<file path="src/rtl/uart_tx_framer.sv">
// UART transmitter: start bit, 8 data bits LSB first, optional parity, 1 or 2 stop bits.
// Accepts one byte per frame over a valid/ready handshake; txd_pin is registered.
module uart_tx_framer #(
    parameter int CLOCK_RATE = 27_000_000,
    parameter int BAUD_RATE  = 115_200,
    parameter int PARITY     = 0,
    parameter int STOP_BITS  = 1
) (
    input  logic       clk,
    input  logic       reset,
    input  logic [7:0] tx_data,
    input  logic       tx_valid,
    output logic       tx_ready,
    output logic       txd_pin,
    output logic       tx_busy
);
    localparam int unsigned DIV       = (CLOCK_RATE + BAUD_RATE / 2) / BAUD_RATE;
    localparam logic [15:0] DIV_LAST  = 16'(DIV - 1);
    localparam logic        STOP_LAST = (STOP_BITS == 2);

    if (DIV < 2 || DIV > 65536) begin : g_bad_div
        $error("uart_tx_framer: bit period DIV must be in 2..65536");
    end
    if (STOP_BITS != 1 && STOP_BITS != 2) begin : g_bad_stop
        $error("uart_tx_framer: STOP_BITS must be 1 or 2");
    end
    if (PARITY < 0 || PARITY > 2) begin : g_bad_parity
        $error("uart_tx_framer: PARITY must be 0, 1 or 2");
    end

    typedef enum logic [2:0] {
        S_IDLE,
        S_START,
        S_DATA,
        S_PARITY,
        S_STOP
    } state_t;

    state_t      r_state;
    logic [15:0] r_cnt;
    logic [2:0]  r_bit;
    logic [7:0]  r_shift;
    logic        r_par;
    logic        r_stop;
    logic        r_txd;
    logic        r_busy;

    state_t      w_state_next;
    logic [15:0] w_cnt_next;
    logic [2:0]  w_bit_next;
    logic [7:0]  w_shift_next;
    logic        w_par_next;
    logic        w_stop_next;
    logic        w_txd_next;
    logic        w_busy_next;
    logic        w_bit_end;
    logic        w_accept;

    assign tx_ready = (r_state == S_IDLE) & ~reset;
    assign txd_pin  = r_txd;
    assign tx_busy  = r_busy;

    always_comb begin
        w_state_next = r_state;
        w_cnt_next   = r_cnt + 16'd1;
        w_bit_next   = r_bit;
        w_shift_next = r_shift;
        w_par_next   = r_par;
        w_stop_next  = r_stop;
        w_bit_end    = (r_cnt == DIV_LAST);
        w_accept     = tx_valid & tx_ready;

        case (r_state)
            S_IDLE: begin
                w_cnt_next = '0;
                if (w_accept) begin
                    w_shift_next = tx_data;
                    w_par_next   = (PARITY == 2) ? ^tx_data : ~^tx_data;
                    w_state_next = S_START;
                end
            end
            S_START: begin
                if (w_bit_end) begin
                    w_cnt_next   = '0;
                    w_bit_next   = '0;
                    w_state_next = S_DATA;
                end
            end
            S_DATA: begin
                if (w_bit_end) begin
                    w_cnt_next   = '0;
                    w_shift_next = {1'b0, r_shift[7:1]};
                    if (r_bit == 3'd7) begin
                        w_stop_next  = 1'b0;
                        w_state_next = (PARITY != 0) ? S_PARITY : S_STOP;
                    end else begin
                        w_bit_next = r_bit + 3'd1;
                    end
                end
            end
            S_PARITY: begin
                if (w_bit_end) begin
                    w_cnt_next   = '0;
                    w_stop_next  = 1'b0;
                    w_state_next = S_STOP;
                end
            end
            S_STOP: begin
                if (w_bit_end) begin
                    w_cnt_next = '0;
                    if (r_stop == STOP_LAST) begin
                        w_state_next = S_IDLE;
                    end else begin
                        w_stop_next = r_stop + 1'b1;
                    end
                end
            end
            default: begin
                w_cnt_next   = '0;
                w_state_next = S_IDLE;
            end
        endcase

        // Line level follows the state being entered so txd_pin changes on the same edge.
        w_txd_next = 1'b1;
        case (w_state_next)
            S_START:  w_txd_next = 1'b0;
            S_DATA:   w_txd_next = w_shift_next[0];
            S_PARITY: w_txd_next = w_par_next;
            default:  w_txd_next = 1'b1;
        endcase
        w_busy_next = (w_state_next != S_IDLE);
    end

    always_ff @(posedge clk) begin
        if (reset) begin
            r_state <= S_IDLE;
            r_cnt   <= '0;
            r_bit   <= '0;
            r_shift <= '0;
            r_par   <= 1'b0;
            r_stop  <= 1'b0;
            r_txd   <= 1'b1;
            r_busy  <= 1'b0;
        end else begin
            r_state <= w_state_next;
            r_cnt   <= w_cnt_next;
            r_bit   <= w_bit_next;
            r_shift <= w_shift_next;
            r_par   <= w_par_next;
            r_stop  <= w_stop_next;
            r_txd   <= w_txd_next;
            r_busy  <= w_busy_next;
        end
    end
endmodule
</file>
<file path="config.mk">
export PLATFORM = ihp-sg13g2
export DESIGN_NAME = uart_tx_framer
export DESIGN_NICKNAME = d
export VERILOG_FILES = /design/src/rtl/uart_tx_framer.sv
export SDC_FILE = /design/constraint.sdc
export NUM_CORES = 1
export LEC_CHECK = 0
export BUFFER_PORTS_ARGS = -buffer_cell sg13g2_buf_2
export CAP_MARGIN = 0
export CORE_MARGIN = 20
export CORE_UTILIZATION = 56
export DETAILED_ROUTE_END_ITERATION = 8
export PLACE_DENSITY = 0.77
export SLEW_MARGIN = 0
export SYNTH_ARGS = -nofsm -noshare
export SYNTH_HDL_FRONTEND = slang
export SYNTH_SLANG_ARGS = --single-unit
</file>
<file path="constraint.sdc">
create_clock -name clk -period 1.7 [get_ports clk]
set_clock_uncertainty 0.2 [all_clocks]
set_input_delay 0.085 -clock clk [delete_from_list [all_inputs] [get_ports clk]]
set_output_delay 0.085 -clock clk [all_outputs]
set_load 0.01 [all_outputs]
</file>
==> impl_metrics.ini, run 1 <==
[outcome]
status = finished, final reports clean

[min_path]
hp-class = register to register
min_from = r_par$_SDFF_PP0_
min_delay_path_depth = 2
min_to = r_par$_SDFF_PP0_

[die]
num_io_pins = 14
fp.dieW_um = 116.0
die_area_mm2 = 0.01345
initial_core_util_pct = 59.70
core-area_mm2 = 0.005412
n_tap_cell = 0
rows = 19
dieHeight_um = 116.0

[timing]
drv_fanout = 0
timing.final.crit_period_ns = 1.595
slew_violations = 0
worst_pin_slew_ns = 0.3274
hold_viol_final = 0
fin_tns_setup_ns = 0
fmax_ghz = 0.6271
whs_ns = 0.1063
min_period_over_period_pct = 93.81
setup_ws_ns = 0.1052
relSlewSlack_pct = 86.94
final-setup-viol-count = 0
rsz0062_at_grt = no

[setup_path]
r2r_cells = 6
r2r-start = r_cnt[5]$_SDFF_PP0_
cp-end-kind = register
path_buf_inv = 0
path_cells = nand3_1 -> nor4_2 -> nand2_2 -> nor2_1 -> mux2_1 -> a221oi_1
r2r-end = r_bit[0]$_SDFFE_PP0P_
r2r_slack_ns = 0.11
cp-start-kind = register
cpMaxStageDelayCell = nor4_2
critPathMaxStageDelay_ns = 0.25
path_class = register to register
critPathMaxFanout = 6
cp.arrival_ns = 1.47
crit_family = simple AND/OR/NAND/NOR gates
crit_required_ns = 1.57

[place]
hpwl_um = 3951
io_buffers = 13
dp_slack_ns = 0.1254
gp_congestion = 0.4995
dpl_cell_area_mm2 = 0.003578
dp.cells = 239

[global_route]
overflow = 0
grt_pass1_wl_um = 9381
grt_max_degree = 9
antenna_found_initial = 0
grt_use_total_pct = 6.212
grt_pass1_vias = 1574

[clock_network]
clk_latency_ns = 0.22
clk_pin_slew_worst_paths_ns = 0.04
clockBufferDepth = 2
root_buffer = buf_4
cts_htree_levels = 3
cts_tree = done
cts_setup_buffers = 0
numCtsBuffers = 9
cts-resized-gates = 0
cts_sinks = 33

[synthesis]
synth-seq-cells = 33
synth_cell_type_count = 35
yosysTopAreaCell = dfrbpq_1
synth_cells = 192
yosysWarnings = 1
netlist_area_mm2 = 0.003231
synth_seq_area_share_pct = 50.03
synth-main-ff-cell = dfrbpq_1
synth_top_area_share_pct = 50.03
synth_area_per_cell_um2 = 16.83
synth.area.top_cells = dfrbpq_1, xnor2_1, nor2_1, xor2_1, a221oi_1

[pwr]
p_leak_nw = 112.6
report.power.total_mw = 1.603
p_per_area_mw_per_mm2 = 410.1
peakVddDrop_v = 0.003244

[route]
dr.pass1.iters = 4
wl_per_cell_um = 21.07
vias = 1552
vias_per_cell = 5.857
final_antenna_net_count = 0
wl_um = 5584
drt_iter0_drc = 82
drc = 0

[cells_and_area]
final_util_pct = 72.24
final_cells = 265
nNetsFinal = 271
design_area_mm2 = 0.003910
drive_gt1_share_pct = 11.32
synthToLayoutAreaGrowth_pct = 21.00
diodes = 0

[run]
max_cap_viol_count = 0
flip-flops by register name, indices dropped and copies added, names as in the netlist:
signal   count
r_bit        3
r_state      3
r_par        1
txd_pin      1
tx_busy      1
r_shift      8
r_cnt       16
power by group:
part | internal, mW | switching (mW)
clock | 0.206 | 0.198
sequential | 1.07 | 0.00822
combinational | 0.0508 | 0.0650
worst reg2reg max path, delay by kind of cell (launching register included):
family          cells  stage delay [ns]
flops               1             0.22
simple gates        4             0.70
mux                 1             0.20
compound gates      1             0.13
cells in the mapped netlist, types with 3 or more instances:
cell type,number
o21ai_1,11
inv_1,10
xor2_1,10
buf_2,6
xnor2_1,13
nor2_1,24
nand4_1,3
a221oi_1,8
nand3_1,9
nand2_1,11
dfrbpq_1,33
nor3_1,6
nor2b_1,3
a21oi_1,11
and2_1,5
or2_1,4
cells by family after synthesis:
kind of cell	count (synthesis)	synth area share (%)
xor gates and xnor gates	23	10.33
and+or+nand+nor	81	23.25
AOI/OAI and AO/OA	34	11.34
muxes	1	0.5615
other	1	0.2246
DFF	33	50.03
buffers and inverters	19	4.267
timing repair:
action | in CTS | in global routing
hold endpoints to repair | 14 | 0
setup endpoints to repair | 0 | 1
hold buffers | 10 | 0
layout by cell type, fill, tap and decap left out, types with 10 or more instances in the layout:
cell type	instances
nand2_1	11
tiehi	33
a21oi_1	11
nor2_1	24
xor2_1	10
inv_1	17
dlygate4sd3_1	10
o21ai_1	11
xnor2_1	13
buf_2	13
dfrbpq_1	33
buf_1	11
worst max path at each step:
stage,from,end,cells past startpoint
final,r_cnt[5]$_SDFF_PP0_,r_bit[0]$_SDFFE_PP0P_,6
after global routing,r_cnt[5]$_SDFF_PP0_,txd_pin$_SDFF_PP1_,6
after CTS,r_cnt[5]$_SDFF_PP0_,r_bit[0]$_SDFFE_PP0P_,6
after detailed placement,r_cnt[5]$_SDFF_PP0_,r_bit[0]$_SDFFE_PP0P_,6
after global placement,r_cnt[5]$_SDFF_PP0_,txd_pin$_SDFF_PP1_,6
after floorplan,r_cnt[1]$_SDFF_PP0_,r_cnt[15]$_SDFF_PP0_,6
area by class of cell:
type                    count  area, um2
flip-flops and latches     33       1617
fillers                   247       1502
multi-input cells         139       1470
repair buffers             34      361.1
tie cells                  33      239.5
clock buffers               9      130.6
inverters                  10      54.43
clock inverters             7      38.10
per-layer routing:
| metal | GRT usage (%) | wire length [um] | vias up |
|---|---|---|---|
| Metal3 | 9.333 | 2268 | 61 |
| Metal4 | 0 | 293 | 5 |
| Metal5 | 0 | 32 | - |
| Metal2 | 16.43 | 2989 | 693 |
| Metal1 | - | - | 793 |
Power figures use the tool's default switching activity.
==> inputs of run 2 (changes only) <==
--- a/config.mk
+++ b/config.mk
@@ -5,12 +5,13 @@
 export SDC_FILE = /design/constraint.sdc
 export NUM_CORES = 1
 export LEC_CHECK = 0
+export ABC_AREA = 1
 export BUFFER_PORTS_ARGS = -buffer_cell sg13g2_buf_2
 export CAP_MARGIN = 0
 export CORE_MARGIN = 20
 export CORE_UTILIZATION = 56
 export DETAILED_ROUTE_END_ITERATION = 8
-export PLACE_DENSITY = 0.77
+export PLACE_DENSITY = 0.78
 export SLEW_MARGIN = 0
 export SYNTH_ARGS = -nofsm -noshare
 export SYNTH_HDL_FRONTEND = slang
==> run 2 against run 1 <==
- the flow now finishes with violations (setup timing)
- non-clock buffer count is 1 higher
- sequential share of layout area is 1.9 points higher
- first-iteration DRC count is 7.3% lower
- largest cell class unchanged
==> impl_metrics.ini, run 2 <==
[outcome]
status = finished with violations
violations = setup timing

[timing]
fin_tns_setup_ns = -0.001273
slew_violations = 0
whs_ns = 0.1069
min_period_over_period_pct = 100.1
timing.final.crit_period_ns = 1.701
worst_pin_slew_ns = 0.1888
rsz0062_at_grt = yes
relSlewSlack_pct = 92.47
setup_ws_ns = -0.001273
fmax_ghz = 0.5878
drv_fanout = 0
final-setup-viol-count = 1
hold_viol_final = 0

[setup_path]
cpMaxStageDelayCell = dfrbpq_2
cp-start-kind = register
path_class = register to register
crit_required_ns = 1.60
critical_path.most_common_cell = nor3_2
cp.arrival_ns = 1.60
cp-end-kind = register
path_cells = nand2_2 -> nor3_2 -> nand4_1 -> nor3_2 -> nand4_1 -> buf_2 -> nor3_2 -> nand2_2 -> nand2b_2 -> nor2b_2
r2r_cells = 10
critPathMaxStageDelay_ns = 0.21
critPathMaxFanout = 4

[synthesis]
synth_cell_type_count = 24
yosysWarnings = 1
synth_top_area_share_pct = 54.00
ys_top_cells_by_count = dfrbpq_1, nor2_1, inv_1
yosysTopAreaCell = dfrbpq_1
synth-seq-cells = 33
synth_seq_area_share_pct = 54.00
netlist_area_mm2 = 0.002994
synth.area.top_cells = dfrbpq_1, nor2_1, nor3_1, nand2_1, a21oi_1
yosysMostFrequentCell = dfrbpq_1
synth_cells = 194
synth_area_per_cell_um2 = 15.43
synth-main-ff-cell = dfrbpq_1

[place]
io_buffers = 13
dp_slack_ns = 0.03828
dp.cells = 241
gp_congestion = 0.4950
hpwl_um = 3595

[route]
wl_per_cell_um = 18.22
drt_iter0_drc = 76
dr.pass1.iters = 4
wl_um = 4974
final_antenna_net_count = 0
vias = 1459
drc = 0
vias_per_cell = 5.344

[cells_and_area]
synthToLayoutAreaGrowth_pct = 25.03
nNetsFinal = 279
largest_register = r_cnt
layout_common_cells = tiehi, nor2_1, dfrbpq_1, inv_1, nand2_1
drive_gt1_share_pct = 12.45
n_fill_cell = 221
final_common_cell = tiehi
largest_register_ffs = 16
reg_top3 = r_cnt x16, r_shift x8
final_cells = 273
diodes = 0

[global_route]
grt_pass1_wl_um = 8258
grt_use_total_pct = 5.908
grt_max_degree = 9
grt_pass1_vias = 1449
antenna_found_initial = 0
overflow = 0

[run]
max_cap_viol_count = 0

[clock_network]
cts_sinks = 33
clockBufferDepth = 2
numCtsBuffers = 9
root_buffer = buf_4
clk_pin_slew_worst_paths_ns = 0.04
cts_htree_levels = 3
cts_tree = done
clk_latency_ns = 0.22

[pwr]
p_per_area_mw_per_mm2 = 427.2
p_leak_nw = 93.52
peakVddDrop_v = 0.006982

[die]
num_io_pins = 14
die_area_mm2 = 0.01280
fp.dieW_um = 113.1
dieHeight_um = 113.1
core-area_mm2 = 0.004932
n_tap_cell = 0
rows = 18
initial_core_util_pct = 60.71

[min_path]
hp-class = register to register
min_delay_path_depth = 2
## run 2: cell count changes after synthesis, sizes merged, moves of 8 or more
cell / delta
nand2: +10
a221oi: -8
nor3: +14
xor2: -9
inv: +12
## run 2: metrics by stage
stage	util [%]	power, mW	cell area [um2]
after floorplan	-	1.165	3226
after global placement	68.10	1.194	3358
after detailed placement	68.10	1.198	3358
after CTS	74.83	1.610	3690
after global routing	75.90	1.661	3743
final	75.90	1.599	3743
## run 2: cells by family after synthesis
family,count (synthesis),synth area share [%]
AOI/OAI and AO/OA,29,9.206
and+or+nand+nor,98,28.18
xor gates and xnor gates,7,3.394
DFF,33,54.00
buffers and inverters,26,4.970
other,1,0.2424
## run 2: cell type report
cell class,count,area (um2),share of cell area [%]
Timing Repair Buffer,35,370.1,9.889
Sequential cell,33,1620,43.29
Clock inverter,7,38.10,1.018
Inverter,22,119.8,3.199
Clock buffer,9,130.6,3.490
Multi-Input combinational cell,134,1225,32.72
Tie cell,33,239.5,6.398
## run 2: metal layers
metal	GRT usage (%)	vias up	routed length (um)
Metal1	-	781	-
Metal2	16.10	643	2848
Metal3	8.529	35	1906
Metal4	0	0	218
Metal5	0	-	0
## run 2: path summary, 6_finish.rpt
kind / startpoint / endpoint / slack (ns)
setup / recovery: r_cnt[1]$_SDFF_PP0_ / r_cnt[15]$_SDFF_PP0_ / -0.001
hold / removal: r_shift[6]$_SDFFE_PP0P_ / r_shift[6]$_SDFFE_PP0P_ / 0.11
setup reg to reg: r_cnt[1]$_SDFF_PP0_ / r_cnt[15]$_SDFF_PP0_ / -0.001
hold reg to reg: r_shift[6]$_SDFFE_PP0P_ / r_shift[6]$_SDFFE_PP0P_ / 0.11
## run 2: critical path: cells and delay by family, from the launching register on
family | cells | cell delay (ns)
buffers and inverters | 1 | 0.12
flip-flops | 1 | 0.21
AND/OR/NAND/NOR | 9 | 1.05
## run 2: what timing repair did
item                                    in CTS  in global routing
hold buffers                                10                  0
endpoints found under the hold margin       14                  0
endpoints found under the setup margin       0                 20
setup buffers                                0                  6
resized for setup                            0                  3
## run 2: power breakdown
part	switching [mW]	total [mW]	internal [mW]
registers	0.00842	1.09	1.08
logic	0.0643	0.115	0.0511
clock network	0.188	0.394	0.206
==> inputs of run 3 (changes only) <==
--- a/config.mk
+++ b/config.mk
@@ -9,9 +9,8 @@
 export BUFFER_PORTS_ARGS = -buffer_cell sg13g2_buf_2
 export CAP_MARGIN = 0
 export CORE_MARGIN = 20
-export CORE_UTILIZATION = 56
+export CORE_UTILIZATION = 39
 export DETAILED_ROUTE_END_ITERATION = 8
-export PLACE_DENSITY = 0.78
 export SLEW_MARGIN = 0
 export SYNTH_ARGS = -nofsm -noshare
 export SYNTH_HDL_FRONTEND = slang
==> run 3 against run 2 <==
- the flow now finishes without violations
- sequential cell count stayed put
- clock power is 1% higher
- maximum frequency is 0.73% higher
- routed wire length is 9.4% lower
- critical path depth is 1 lower
- sequential share of layout area hardly changed
- highest routed layer unchanged
==> impl_metrics.ini, run 3 (synthesis results as in run 2) <==
[clock_network]
cts_htree_levels = 3
clk_pin_slew_worst_paths_ns = 0.04
clockBufferDepth = 2
clk_latency_ns = 0.22
numCtsBuffers = 9
root_buffer = buf_4
cts_sinks = 33
cts_tree = done

[pwr]
clkPwrFrac_pct = 24.9
intPower_mw = 1.338
peakVddDrop_v = 0.004669
p_sw_share_pct = 16.44
combPwrFrac_pct = 7.0
p_per_area_mw_per_mm2 = 427.9
p_switching_uw = 263.3
report.power.total_mw = 1.602
seqPwrFrac_pct = 68.0
p_leak_nw = 234.8

[timing]
fmax_ghz = 0.5921
setup_ws_ns = 0.01112
whs_ns = 0.1003
timing.final.crit_period_ns = 1.689
rsz0062_at_grt = yes
drv_fanout = 0
min_period_over_period_pct = 99.35
hold_viol_final = 0
relSlewSlack_pct = 92.21
slew_violations = 0
worst_pin_slew_ns = 0.1953
final-setup-viol-count = 0

[route]
drc = 0
wl_per_cell_um = 16.51
vias = 1366
final_antenna_net_count = 0
vias_per_cell = 5.004
drt_iter0_drc = 36
dr.pass1.iters = 4
wl_um = 4506

[die]
num_io_pins = 14
die_area_mm2 = 0.01629
initial_core_util_pct = 41.21
dieHeight_um = 127.6
n_tap_cell = 0
rows = 22
fp.dieW_um = 127.6
core-area_mm2 = 0.007265

[global_route]
grt_pass1_wl_um = 7380
grt_use_total_pct = 4.105
overflow = 0
antenna_found_initial = 0
grt_pass1_vias = 1360
grt_max_degree = 9

[setup_path]
path_class = register to register
path_buf_inv = 0
cp-end-kind = register
crit_required_ns = 1.60
path_cells = nand2_2 -> nor3_2 -> nand4_1 -> nor3_2 -> nand4_1 -> nor3_2 -> nand2_2 -> nand2b_2 -> nor2b_2
critical_path.most_common_cell = nor3_2
critPathMaxFanout = 4
cpMaxStageDelayCell = nand4_1
cp-start-kind = register
cp.arrival_ns = 1.59
critPathMaxStageDelay_ns = 0.22
crit_family = simple AND/OR/NAND/NOR gates

[cells_and_area]
synthToLayoutAreaGrowth_pct = 25.03
n_fill_cell = 419
largest_register_ffs = 16
diodes = 0
design_area_mm2 = 0.003743
final_common_cell = tiehi
drive_gt1_share_pct = 12.45
largest_register = r_cnt
layout_common_cells = tiehi, nor2_1, dfrbpq_1, inv_1, nand2_1
final_cells = 273
nNetsFinal = 279
reg_top3 = r_cnt x16, r_shift x8

[place]
dp_slack_ns = 0.06963
dp.cells = 241
dpl_cell_area_mm2 = 0.003358
io_buffers = 13
hpwl_um = 3249
gp_congestion = 0.4698

[outcome]
status = finished, final reports clean

[run]
max_cap_viol_count = 0

[min_path]
hp-class = register to register
-- run 3: cell count changes in the layout (fill, tap and decap cells not counted) --
cell | previous run | this run
buf_2 | 14 | 13
buf_1 | 11 | 12
dfrbpq_1 | 31 | 30
dfrbpq_2 | 2 | 3
-- run 3: routing by layer --
layer   routed length (um)  global-route usage [%]  vias up
Metal5                   0                       0        -
Metal4                  56                       0        0
Metal3                1903                   6.464        9
Metal2                2546                   10.44      571
Metal1                   -                       -      786
-- run 3: power groups by stage --
| stage | logic [mW] | clock network [mW] | registers [mW] |
|---|---|---|---|
| after detailed placement | 0.0965 | 0 | 1.10 |
| after global placement | 0.0974 | 0 | 1.10 |
| after CTS | 0.111 | 0.415 | 1.09 |
| final | 0.113 | 0.399 | 1.09 |
| after global routing | 0.128 | 0.449 | 1.09 |
| after floorplan | 0.0653 | 0 | 1.10 |
-- run 3: layout make-up --
class	count	area (um2)	area share [%]
timing repair buffer	35	368.3	9.840
sequential	33	1622	43.33
multi-input combinational	134	1225	32.72
inverter	22	119.8	3.199
clock buffer	9	130.6	3.490
tie	33	239.5	6.398
clock inverter	7	38.10	1.018
-- run 3: path summary, 6_finish.rpt --
check | cells after the start | to | start | slack (ns)
max | 9 | r_cnt[15]$_SDFF_PP0_ | r_cnt[0]$_SDFF_PP0_ | 0.01
min | 2 | r_shift[5]$_SDFFE_PP0P_ | r_shift[6]$_SDFFE_PP0P_ | 0.10
max reg2reg | 9 | r_cnt[15]$_SDFF_PP0_ | r_cnt[0]$_SDFF_PP0_ | 0.01
min reg2reg | 2 | r_shift[5]$_SDFFE_PP0P_ | r_shift[6]$_SDFFE_PP0P_ | 0.10
-- run 3: timing repair --
action                                  CTS  global route
endpoints found under the hold margin    14             0
resized for setup                         0             4
setup buffers                             0             6
endpoints found under the setup margin    0             7
hold buffers                             10             0
-- run 3: stage by stage --
| stage | TNS, ns | utilization, % |
|---|---|---|
| 2_1_floorplan | 0 | - |
| 3_3_place_gp | 0 | 46.23 |
| 3_5_place_dp | 0 | 46.23 |
| 4_1_cts | 0 | 50.80 |
| 5_1_grt | -0.1708 | 51.52 |
| 6_report | 0 | 51.52 |
-- run 3: worst reg2reg max path, delay by kind of cell (launching register included) --
kind             cells  stage delay, ns
DFF                  1            0.21
and+or+nand+nor      9            1.16
